<file path="src/rtl/datain_sink_pkg.sv">
// Shared NoC flit field layout and receive-FSM state encoding.
// The field constants are also used by the dataout_buf_* generators.
package datain_sink_pkg;

   localparam int unsigned FLIT_W   = 20;
   localparam int unsigned DEST_LSB = 0;
   localparam int unsigned DEST_W   = 4;
   localparam int unsigned SEQ_LSB  = 4;
   localparam int unsigned SEQ_W    = 8;
   localparam int unsigned SRC_LSB  = 12;
   localparam int unsigned SRC_W    = 8;

   typedef enum logic [1:0] {
      S_IDLE = 2'd0,
      S_RECV = 2'd1,
      S_FULL = 2'd2
   } rx_state_e;

endpackage

</file>
<file path="src/rtl/datain_sink_sat_cnt16.sv">
// 16-bit event counter with synchronous clear; holds at all-ones instead of wrapping.
module sat_cnt16 (
   input  logic        clk,
   input  logic        rst_n,
   input  logic        clr_i,
   input  logic        en_i,
   output logic [15:0] cnt_o
);

   logic [15:0] cnt_q, cnt_d;

   always_comb begin
      cnt_d = cnt_q;
      if (clr_i)
         cnt_d = '0;
      else if (en_i && (cnt_q != '1))
         cnt_d = cnt_q + 16'd1;
   end

   always_ff @(posedge clk or negedge rst_n) begin
      if (!rst_n)
         cnt_q <= '0;
      else
         cnt_q <= cnt_d;
   end

   assign cnt_o = cnt_q;

endmodule

</file>
<file path="src/rtl/datain_sink.sv">
// Receive-side NoC endpoint: always accepts flits, checks destination and
// per-source sequence numbers, captures flits into a readable memory.
module datain_sink
   import datain_sink_pkg::*;
#(
   parameter int unsigned DEPTH    = 30,
   parameter int unsigned AW       = 5,
   parameter logic [3:0]  LOCAL_ID = 4'd0,
   parameter int unsigned NUM_SRC  = 4,
   parameter int unsigned EXPECTED = 30
) (
   input  logic              clk,
   input  logic              rst,
   input  logic [FLIT_W-1:0] datain,
   input  logic              in_valid,
   input  logic              clear,
   input  logic [AW-1:0]     rd_addr,
   output logic [FLIT_W-1:0] rd_data,
   output logic [15:0]       rx_cnt,
   output logic [15:0]       dest_err_cnt,
   output logic [15:0]       seq_err_cnt,
   output logic [15:0]       src_err_cnt,
   output logic [15:0]       drop_cnt,
   output logic              done,
   output logic              full
);

   logic [DEST_W-1:0] dest;
   logic [SEQ_W-1:0]  seq;
   logic [SRC_W-1:0]  src;

   assign dest = datain[DEST_LSB +: DEST_W];
   assign seq  = datain[SEQ_LSB  +: SEQ_W];
   assign src  = datain[SRC_LSB  +: SRC_W];

   rx_state_e         state_q, state_d;
   logic [AW-1:0]     wr_ptr_q, wr_ptr_d;
   logic              done_q, done_d;
   logic              mem_we;
   logic [FLIT_W-1:0] mem [DEPTH];
   logic [SEQ_W-1:0]  seq_exp_q [NUM_SRC];
   logic [SEQ_W-1:0]  seq_exp_sel;

   logic        accept, src_bad;
   logic [15:0] rx_next;

   // clear takes priority over a flit arriving in the same cycle
   assign accept  = in_valid && !clear;
   assign src_bad = 32'(src) >= NUM_SRC;
   assign rx_next = rx_cnt + 16'(rx_cnt != '1);

   always_comb begin
      seq_exp_sel = '0;
      for (int unsigned s = 0; s < NUM_SRC; s++)
         if (src == SRC_W'(s))
            seq_exp_sel = seq_exp_q[s];
   end

   sat_cnt16 u_rx   (.clk(clk), .rst_n(rst), .clr_i(clear), .en_i(accept),
                     .cnt_o(rx_cnt));
   sat_cnt16 u_dest (.clk(clk), .rst_n(rst), .clr_i(clear), .en_i(accept && (dest != LOCAL_ID)),
                     .cnt_o(dest_err_cnt));
   sat_cnt16 u_src  (.clk(clk), .rst_n(rst), .clr_i(clear), .en_i(accept && src_bad),
                     .cnt_o(src_err_cnt));
   sat_cnt16 u_seq  (.clk(clk), .rst_n(rst), .clr_i(clear),
                     .en_i(accept && !src_bad && (seq != seq_exp_sel)),
                     .cnt_o(seq_err_cnt));
   sat_cnt16 u_drop (.clk(clk), .rst_n(rst), .clr_i(clear), .en_i(accept && (state_q == S_FULL)),
                     .cnt_o(drop_cnt));

   always_comb begin
      state_d  = state_q;
      wr_ptr_d = wr_ptr_q;
      done_d   = done_q;
      mem_we   = 1'b0;
      if (clear) begin
         state_d  = S_IDLE;
         wr_ptr_d = '0;
         done_d   = 1'b0;
      end else if (in_valid) begin
         done_d = done_q || (rx_next == 16'(EXPECTED));
         if (state_q != S_FULL) begin
            mem_we = 1'b1;
            // pointer parks on the last slot so it never overflows AW bits
            if (wr_ptr_q == AW'(DEPTH - 1)) begin
               state_d = S_FULL;
            end else begin
               state_d  = S_RECV;
               wr_ptr_d = wr_ptr_q + 1'b1;
            end
         end
      end
   end

   always_ff @(posedge clk or negedge rst) begin
      if (!rst) begin
         state_q  <= S_IDLE;
         wr_ptr_q <= '0;
         done_q   <= 1'b0;
      end else begin
         state_q  <= state_d;
         wr_ptr_q <= wr_ptr_d;
         done_q   <= done_d;
      end
   end

   always_ff @(posedge clk or negedge rst) begin
      if (!rst) begin
         for (int unsigned s = 0; s < NUM_SRC; s++)
            seq_exp_q[s] <= 8'h01;
      end else if (clear) begin
         for (int unsigned s = 0; s < NUM_SRC; s++)
            seq_exp_q[s] <= 8'h01;
      end else if (accept && !src_bad) begin
         for (int unsigned s = 0; s < NUM_SRC; s++)
            if (src == SRC_W'(s))
               seq_exp_q[s] <= seq + 8'h01;
      end
   end

   always_ff @(posedge clk) begin
      if (mem_we)
         mem[wr_ptr_q] <= datain;
   end

   always_ff @(posedge clk or negedge rst) begin
      if (!rst)
         rd_data <= '0;
      else if (32'(rd_addr) < DEPTH)
         rd_data <= mem[rd_addr];
      else
         rd_data <= '0;
   end

   assign done = done_q;
   assign full = (state_q == S_FULL);

endmodule

</file>
<file path="config.mk">
export PLATFORM = asap7
export DESIGN_NAME = datain_sink
export DESIGN_NICKNAME = d
export VERILOG_FILES = /design/src/rtl/datain_sink_pkg.sv /design/src/rtl/datain_sink_sat_cnt16.sv /design/src/rtl/datain_sink.sv
export SDC_FILE = /design/constraint.sdc
export NUM_CORES = 1
export LEC_CHECK = 0
export ABC_CLOCK_PERIOD_IN_PS = 420
export BUFFER_PORTS_ARGS = -buffer_cell BUFx2_ASAP7_75t_R
export CAP_MARGIN = 10
export CORE_MARGIN = 1.5
export CORE_UTILIZATION = 56
export CORNER = TC
export CTS_CLUSTER_SIZE = 25
export DETAILED_ROUTE_END_ITERATION = 12
export PLACE_DENSITY = 0.78
export SKIP_LAST_GASP = 1
export SLEW_MARGIN = 20
export SYNTH_ARGS = -nofsm -noshare
export SYNTH_HDL_FRONTEND = slang
export SYNTH_SLANG_ARGS = --single-unit
</file>
<file path="constraint.sdc">
# times in ps, capacitances in fF
create_clock -name clk -period 420 [get_ports clk]
set_input_delay 84 -clock clk [delete_from_list [all_inputs] [get_ports clk]]
set_output_delay 84 -clock clk [all_outputs]
set_load 0.5 [all_outputs]
</file>
==> results_dict.tcl, run 1 <==
set metrics [dict create \
    cts_num_sinks 740 \
    fill_cells 4677 \
    cts_resized 0 \
    syn2layout_area_growth_pct 6.459 \
    setup_viol 0 \
    synth-seq-area-share_pct 44.39 \
    nets 4188 \
    drive_gt1_share_pct 22.11 \
    place_area_um2 530.1 \
    start_kind "register" \
    regArea_um2 228.0 \
    row_count 111 \
    ys_ff_latch 740 \
    rsz0062_at_grt "no" \
    fin_crit_sh_pct 95.06 \
    final.setup.tns_ps 0 \
    postSynthAreaPerCell_um2 0.1276 \
    skew_ps 12.48 \
    wire_per_inst_um 2.429 \
    worstPathMaxFanout 7 \
    critical_path_required_ps 500 \
    die-area_um2 1108 \
    core_area_um2 906.3 \
    synth_warnings 1 \
    grt_overflow 0 \
    cts_buffers 40 \
    synthesis.area_um2 513.7 \
    die_h_um 33.29 \
    ys_types 39 \
    postSynthCellCount 4026 \
    io_buffers 130 \
    status "complete, no violations" \
    cts_max_level 2 \
    layout_common_cells "831 x AO21x1, 641 x NOR2x1, 600 x DFFHQNx1" \
    min_period_ps 399.2 \
    reg2reg_slack_ps 21 \
    dpl.hpwl_um 6999 \
    cts_tree "built" \
    final_common_cell "AO21x1" \
    final_util_pct 60.35 \
    clockBufferDepth 3 \
    synth_area_leaders "DFFHQNx1 34%, AO21x1 14%, NOR2x1 11%" \
    grt_pass1_vias 30690 \
    post_drt_via_cell_ratio 7.806 \
    slew_headroom_pct 34.90 \
    dr.first_iter.drc_count 871 \
    maxCapViolations 0 \
    multi_input_area_um2 247.8 \
    end_kind "register" \
    routabilityCongestion 0.5654 \
    die_w_um 33.29 \
    dr_total_vias 34870 \
    cts.reportedPaths.clkPinSlew_ps 19 \
    critPathKind "register to register" \
    yosysTopAreaCell "DFFHQNx1" \
    finalHoldWorstSlack_ps 14.94 \
    leakagePower_nw 486.0 \
    clk_latency_ps 100 \
    drtAntennaViolNets 0 \
    tightest_slew_ps 208.3 \
    route.detailed.drc 0 \
    grtUsageTotal_pct 11.43 \
    drtPass1Iterations 4 \
    finalPower_mw 4.247 \
    initial_core_util_pct 56.68 \
    powerDensity_nw_per_um2 7766 \
    grt_max_degree 92 \
    critPathArrivalTime_ps 480 \
    finish.instance_area_um2 546.9 \
    hold_path_class "input port to asynchronous set/reset pin" \
    slew_viol_final 0 \
    grt_pass1_wl_um 16600 \
    max_freq_mhz 2505 \
    cts-root-buf "BUFx8" \
    routed_wl_um 10850 \
    hold_viol_final 0 \
    antenna_cells 0 \
    io_pins 131 \
    synth_top_area_share_pct 34.06 \
    vdd_drop_max_uv 3989 \
]
[layout make-up]
type | instances | share of cell area (%)
Timing Repair Buffer | 297 | 5.169
Sequential cell | 740 | 41.69
Tap cell | 278 | 1.482
Multi-Input combinational cell | 2652 | 45.30
Inverter | 288 | 2.327
Clock inverter | 13 | 0.2453
Tie cell | 140 | 1.120
Clock buffer | 59 | 2.661
[synthesized netlist by cell type, drive strengths merged]
master,n
AND2,204
AND3,121
AND4,10
AND5,6
AO21,832
AO221,6
AO222,4
AO31,2
AO32,5
AOI21,15
AOI211,2
AOI22,1
AOI221,2
BUF,345
DFFASRHQN,140
DFFHQN,600
INV,288
NAND2,186
NOR2,641
NOR3,3
OA21,69
OA211,190
OA22,1
OA31,1
OA33,1
OAI21,117
OAI22,1
OR2,50
OR3,117
OR4,26
OR5,9
TIEHI,1
XNOR2,27
XOR2,3
[flip-flops by register name, summed over array words and instances (netlist names), 16 cells and up]
name          count
u_rx.cnt_o       16
u_seq.cnt_o      16
u_dest.cnt_o     16
seq_exp_q        32
u_src.cnt_o      16
rd_data          20
mem             600
u_drop.cnt_o     16
[final timing paths]
check,start,cells after the start,to
worst max-delay path,u_dest.cnt_o[1]$_DFFE_PN0P_,8,u_dest.cnt_o[12]$_DFFE_PN0P_
worst min-delay path,rst,3,u_seq.cnt_o[4]$_DFFE_PN0P_
worst max register to register,u_dest.cnt_o[1]$_DFFE_PN0P_,8,u_dest.cnt_o[12]$_DFFE_PN0P_
worst min register to register,seq_exp_q[31]$_DFFE_PN0P_,1,seq_exp_q[31]$_DFFE_PN0P_
max in group asynchronous,rst,4,rd_data[4]$_DFF_PN0_
min in group clk,clear,2,u_seq.cnt_o[15]$_DFFE_PN0P_
[per-layer routing]
layer	global-route usage, %	routed length [um]	up-vias
M1	-	-	13440
M2	28.52	4170	19220
M3	23.55	5286	2041
M4	2.066	1220	157
M5	1.406	171	4
M6	0	2	0
M7	0	0	-
[report_power, final]
| part | switching (mW) | internal [mW] | total [mW] |
|---|---|---|---|
| sequential | 0.0833 | 2.13 | 2.21 |
| combinational | 0.280 | 0.294 | 0.575 |
| clock | 0.730 | 0.731 | 1.46 |
| total | 1.09 | 3.15 | 4.25 |
[cells by family after synthesis]
logic type | after synthesis | synth area share, %
other | 1 | 0.008514
xor gates and xnor gates | 30 | 0.9366
buffers and inverters | 633 | 7.376
AOI/OAI and AO/OA | 1249 | 23.67
and+or+nand+nor | 1373 | 23.62
DFF | 740 | 44.39
[critical path: stages (launching register included)]
cell	delay (ps)
DFFASRHQNx1	73
OR4x1	51
OR5x1	63
OR4x1	51
OAI21x1	35
OR4x1	34
OR2x2	25
XNOR2x2	36
NOR2x1	10
[metrics by stage]
step | setup slack, ps | std cells
after global placement | -20.90 | 4391
after CTS | 22.61 | 4463
final | 20.76 | 4467
after floorplan | 5.403 | 4165
after global routing | 7.240 | 4467
after detailed placement | -24.74 | 4391
[timing repair]
| action | in CTS | in global routing |
|---|---|---|
| hold buffers | 0 | 2 |
| hold endpoints to repair | 0 | 2 |
| setup buffers | 0 | 0 |
(Power assumes the default switching activity.)
==> inputs of run 2 (changes only) <==
--- a/config.mk
+++ b/config.mk
@@ -9,11 +9,11 @@
 export BUFFER_PORTS_ARGS = -buffer_cell BUFx2_ASAP7_75t_R
 export CAP_MARGIN = 10
 export CORE_MARGIN = 1.5
-export CORE_UTILIZATION = 56
+export CORE_UTILIZATION = 40
 export CORNER = TC
 export CTS_CLUSTER_SIZE = 25
 export DETAILED_ROUTE_END_ITERATION = 12
-export PLACE_DENSITY = 0.78
+export GPL_TIMING_DRIVEN = 0
 export SKIP_LAST_GASP = 1
 export SLEW_MARGIN = 20
 export SYNTH_ARGS = -nofsm -noshare
==> results_dict.tcl, run 2 (synthesis results as in run 1) <==
set metrics [dict create \
    syn2layout_area_growth_pct 8.670 \
    largest_register_ffs 600 \
    die_w_um 38.84 \
    post_drt_via_cell_ratio 7.904 \
    drtPass1Iterations 4 \
    setup_slack_ps 9.377 \
    fill_cells 6686 \
    min_period_ps 410.6 \
    finalPower_mw 4.430 \
    clockBufferDepth 3 \
    initial_core_util_pct 40.26 \
    grt_pass1_wl_um 20450 \
    p_comb_share_pct 13.9 \
    io_pins 131 \
    grt_max_degree 43 \
    core_area_um2 1276 \
    place_area_um2 539.7 \
    layout_common_cells "831 x AO21x1, 641 x NOR2x1, 600 x DFFHQNx1" \
    hold_viol_final 0 \
    post-place-ws_ps -69.50 \
    fin_crit_sh_pct 97.77 \
    dpl.hpwl_um 10480 \
    power.share.clock_pct 36.1 \
    internal_power_mw 3.257 \
    routabilityCongestion 0.6737 \
    wire_per_inst_um 3.064 \
    cts_num_sinks 740 \
    finish.instance_area_um2 558.3 \
    worstPathMaxFanout 9 \
    vdd_drop_max_uv 4100 \
    final_common_cell "AO21x1" \
    start_kind "register" \
    skew_ps 13.30 \
    setup_viol 0 \
    cts.reportedPaths.clkPinSlew_ps 18 \
    multi_input_area_um2 247.8 \
    regArea_um2 228.0 \
    max_freq_mhz 2435 \
    grtUsageTotal_pct 11.07 \
    final_util_pct 43.75 \
    status "complete, no violations" \
    hold_path_class "input port to asynchronous set/reset pin" \
    critical_path_required_ps 498 \
    critPathArrivalTime_ps 489 \
    finalHoldWorstSlack_ps 9.728 \
    nets 4374 \
    tightest_slew_ps 159.4 \
    maxCapViolations 0 \
    die_h_um 38.84 \
    instances_no_fill 4709 \
    switchingPower_mw 1.173 \
    cts_tree "built" \
    die-area_um2 1508 \
    io_buffers 123 \
    route.detailed.drc 0 \
    clk_latency_ps 105 \
    row_count 132 \
    slew_headroom_pct 50.20 \
    powerDensity_nw_per_um2 7935 \
    seqPwrFrac_pct 50.0 \
    rsz0062_at_grt "yes" \
    cts-root-buf "BUFx8" \
    final.setup.tns_ps 0 \
    reg_top3 "mem: 600 flops, seq_exp_q: 32 flops, rd_data: 20 flops" \
    drtAntennaViolNets 0 \
    largest-register "mem" \
    routed_wl_um 14430 \
    swShare_pct 26.48 \
    end_kind "register" \
    slew_viol_final 0 \
    grt_pass1_vias 32040 \
    antenna_cells 0 \
    leakagePower_nw 490.7 \
    cts_buffers 43 \
    dp_cells 4622 \
    critPathKind "register to register" \
    drive_gt1_share_pct 25.40 \
    grt_overflow 0 \
    dr_total_vias 37220 \
    cts_max_level 2 \
    dr.first_iter.drc_count 1007 \
]
==> run 2: cell types whose count changed in the layout (fill, tap and decap cells not counted), moves of 2 or more <==
cell	change
INVx2	-2
BUFx6f	-43
BUFx16f	+5
INVx5	+2
BUFx8	-4
BUFx4f	+2
BUFx2	+336
BUFx3	-103
INVx4	-2
BUFx10	-3
INVx1	+4
==> run 2: cell type report <==
type / instances / share of cell area, %
Clock inverter: 12 / 0.2142
Tie cell: 140 / 1.097
Timing Repair Buffer: 135 / 1.961
Clock buffer: 66 / 2.969
Tap cell: 331 / 1.729
Multi-Input combinational cell: 2652 / 44.38
Inverter: 288 / 2.256
Sequential cell: 740 / 40.85
Buffer: 345 / 4.544
==> run 2: worst max-delay path: stages, from the launching register on <==
cell,delay [ps]
DFFASRHQNx1,68
OR4x2,48
OR5x1,48
BUFx3,26
OR3x1,36
OR5x1,51
NAND2x1,19
AO21x2,29
AND2x4,29
AO221x1,29
==> run 2: final timing paths <==
check                                           start                         end  slack (ps)  cells after the start
min in group clk                           datain[11]   seq_exp_q[31]$_DFFE_PN0P_          41                      3
hold reg to reg             seq_exp_q[31]$_DFFE_PN0P_   seq_exp_q[31]$_DFFE_PN0P_          58                      1
setup reg to reg           u_seq.cnt_o[2]$_DFFE_PN0P_  u_seq.cnt_o[6]$_DFFE_PN0P_           9                      9
hold / removal                                    rst            done$_DFFE_PN0P_          10                      3
max in group asynchronous                         rst       rd_data[15]$_DFF_PN0_         289                      5
setup / recovery           u_seq.cnt_o[2]$_DFFE_PN0P_  u_seq.cnt_o[6]$_DFFE_PN0P_           9                      9
==> run 2: what timing repair did <==
action                     in CTS  in global routing
setup buffers                   5                  1
setup endpoints to repair      14                 16
pin swaps                       2                  3
hold buffers                    3                  0
resized for setup               1                  2
hold endpoints to repair       31                  0
==> run 2: power groups by stage <==
| stage | clock (mW) | sequential (mW) | combinational (mW) |
|---|---|---|---|
| floorplan | 0 | 2.27 | 0.484 |
| global placement | 0 | 2.28 | 0.605 |
| detailed placement | 0 | 2.27 | 0.611 |
| CTS | 1.61 | 2.22 | 0.614 |
| global route | 1.67 | 2.22 | 0.642 |
| finish | 1.60 | 2.21 | 0.618 |
==> run 2: metal layers <==
layer	GRT usage [%]	wire length [um]	part of all wire [%]
M7	0	0	0
M6	0	0	0
M5	2.306	422	2.9
M4	2.697	1387	9.6
M3	22.43	6929	48
M2	26.44	5688	39
==> inputs of run 3 (changes only) <==
--- a/config.mk
+++ b/config.mk
@@ -14,6 +14,8 @@
 export CTS_CLUSTER_SIZE = 25
 export DETAILED_ROUTE_END_ITERATION = 12
 export GPL_TIMING_DRIVEN = 0
+export PLACE_DENSITY = 0.63
+export RECOVER_POWER = 25
 export SKIP_LAST_GASP = 1
 export SLEW_MARGIN = 20
 export SYNTH_ARGS = -nofsm -noshare
==> results_dict.tcl, run 3 (synthesis results as in run 1) <==
set metrics [dict create \
    ff2ff_path_depth 10 \
    row_count 132 \
    antenna_cells 0 \
    max_freq_mhz 2424 \
    cts_num_sinks 740 \
    drtAntennaViolNets 0 \
    core_area_um2 1276 \
    final_common_cell "AO21x1" \
    grt_max_degree 51 \
    end_kind "register" \
    reg2reg_slack_ps 7 \
    slew_headroom_pct 19.34 \
    die_w_um 38.84 \
    drive_gt1_share_pct 25.30 \
    start_kind "register" \
    rr_startpoint "u_dest.cnt_o[0]$_DFFE_PN0P_" \
    initial_core_util_pct 40.26 \
    hold_start "clear" \
    internal_power_mw 3.214 \
    io_pins 131 \
    switchingPower_mw 1.164 \
    power.share.clock_pct 35.5 \
    critPathArrivalTime_ps 514 \
    hold_viol_final 0 \
    clk_latency_ps 107 \
    place_area_um2 539.3 \
    fill_cells 6556 \
    min_period_ps 412.5 \
    nets 4373 \
    clockBufferDepth 3 \
    cts_max_level 2 \
    skew_ps 13.40 \
    cts_buffers 43 \
    startpoint "u_dest.cnt_o[0]$_DFFE_PN0P_" \
    maxCapViolations 0 \
    leakagePower_nw 487.6 \
    largest_register_ffs 600 \
    die-area_um2 1508 \
    slew_viol_final 0 \
    io_buffers 123 \
    seqPwrFrac_pct 50.6 \
    largest-register "mem" \
    wire_per_inst_um 3.016 \
    swShare_pct 26.58 \
    grt_pass1_wl_um 20190 \
    finish.instance_area_um2 556.8 \
    drtPass1Iterations 4 \
    post_drt_via_cell_ratio 7.882 \
    dr.first_iter.drc_count 815 \
    worstPathMaxFanout 10 \
    grt_overflow 0 \
    final_util_pct 43.63 \
    tightest_slew_ps 258.1 \
    cts_tree "built" \
    grt_pass1_vias 31930 \
    reg_top3 "mem: 600 flops, seq_exp_q: 32 flops, rd_data: 20 flops" \
    min_to "seq_exp_q[9]$_DFFE_PN0P_" \
    setup_slack_ps 7.466 \
    vdd_drop_max_uv 3681 \
    hold_depth 4 \
    grtUsageTotal_pct 10.89 \
    rsz0062_at_grt "yes" \
    cts.reportedPaths.clkPinSlew_ps 18 \
    die_h_um 38.84 \
    critical_path_required_ps 522 \
    dr_total_vias 37070 \
    post-place-ws_ps -61.79 \
    status "complete, no violations" \
    fin_crit_sh_pct 98.22 \
    powerDensity_nw_per_um2 7864 \
    syn2layout_area_growth_pct 8.378 \
    cts-root-buf "BUFx8" \
    routed_wl_um 14180 \
    route.detailed.drc 0 \
    finalPower_mw 4.379 \
    setup_viol 0 \
    routabilityCongestion 0.6727 \
    layout_common_cells "831 x AO21x1, 641 x NOR2x1, 600 x DFFHQNx1" \
    critPathKind "register to register" \
    p_comb_share_pct 14.0 \
    dpl.hpwl_um 10260 \
    hold_path_class "input port to register" \
    rr_endpoint "u_dest.cnt_o[3]$_DFFE_PN0P_" \
]
[run 3: repair_timing]
action | CTS | global route
resized for setup | 0 | 2
pin swaps | 2 | 0
hold buffers | 3 | 0
endpoints found under the hold margin | 42 | 0
endpoints found under the setup margin | 14 | 7
setup buffers | 5 | 1
[run 3: worst max-delay path by stage]
stage,endpoint,slack (ps),depth (start not counted)
3_5_place_dp,mem[3][5]$_DFFE_PP_,-62,9
5_1_grt,u_dest.cnt_o[3]$_DFFE_PN0P_,-4,10
2_1_floorplan,u_seq.cnt_o[10]$_DFFE_PN0P_,5,10
4_1_cts,u_dest.cnt_o[3]$_DFFE_PN0P_,2,10
6_report,u_dest.cnt_o[3]$_DFFE_PN0P_,7,10
3_3_place_gp,mem[3][2]$_DFFE_PP_,-59,9
[run 3: final cells by class]
class                      count  area [um2]  area share, %
timing repair buffer         134       9.856          1.770
multi-input combinational   2652       247.8          44.50
buffer                       345       25.37          4.557
tie                          140       6.124          1.100
sequential                   740       228.0          40.96
inverter                     288       12.60          2.263
tap                          331       9.652          1.734
clock buffer                  62       15.67          2.815
clock inverter                11       1.706         0.3064
[run 3: layer usage]
layer	vias to the layer above	track usage, %	wire length (um)
M4	263	3.294	1481
M6	9	0	3
M7	-	0.3284	51
M2	20800	25.84	5554
M5	11	2.571	490
M3	2179	21.32	6601
M1	13810	-	-
[run 3: power by group through the flow]
stage	combinational, mW	sequential, mW	clock, mW
after floorplan	0.484	2.27	0
after global placement	0.603	2.28	0
after detailed placement	0.608	2.28	0
after CTS	0.610	2.22	1.56
after global routing	0.636	2.22	1.62
final	0.612	2.21	1.55
[run 3: critical path: stages (launching register included)]
cell,delay (ps)
DFFASRHQNx1,55
BUFx2,32
OR4x1,46
OR5x1,64
OR4x1,52
OAI21x1,20
BUFx3,30
OR3x1,31
NOR2x1,16
OR2x2,25
OA211x2,34
[run 3: per-stage QoR]
stage	hold WS [ps]	TNS (ps)	cells
5_1_grt	29.73	-5.416	4703
3_5_place_dp	57.98	-12339	4621
3_3_place_gp	57.74	-10650	4619
4_1_cts	11.34	0	4702
6_report	35.74	0	4703
2_1_floorplan	55.27	0	4165
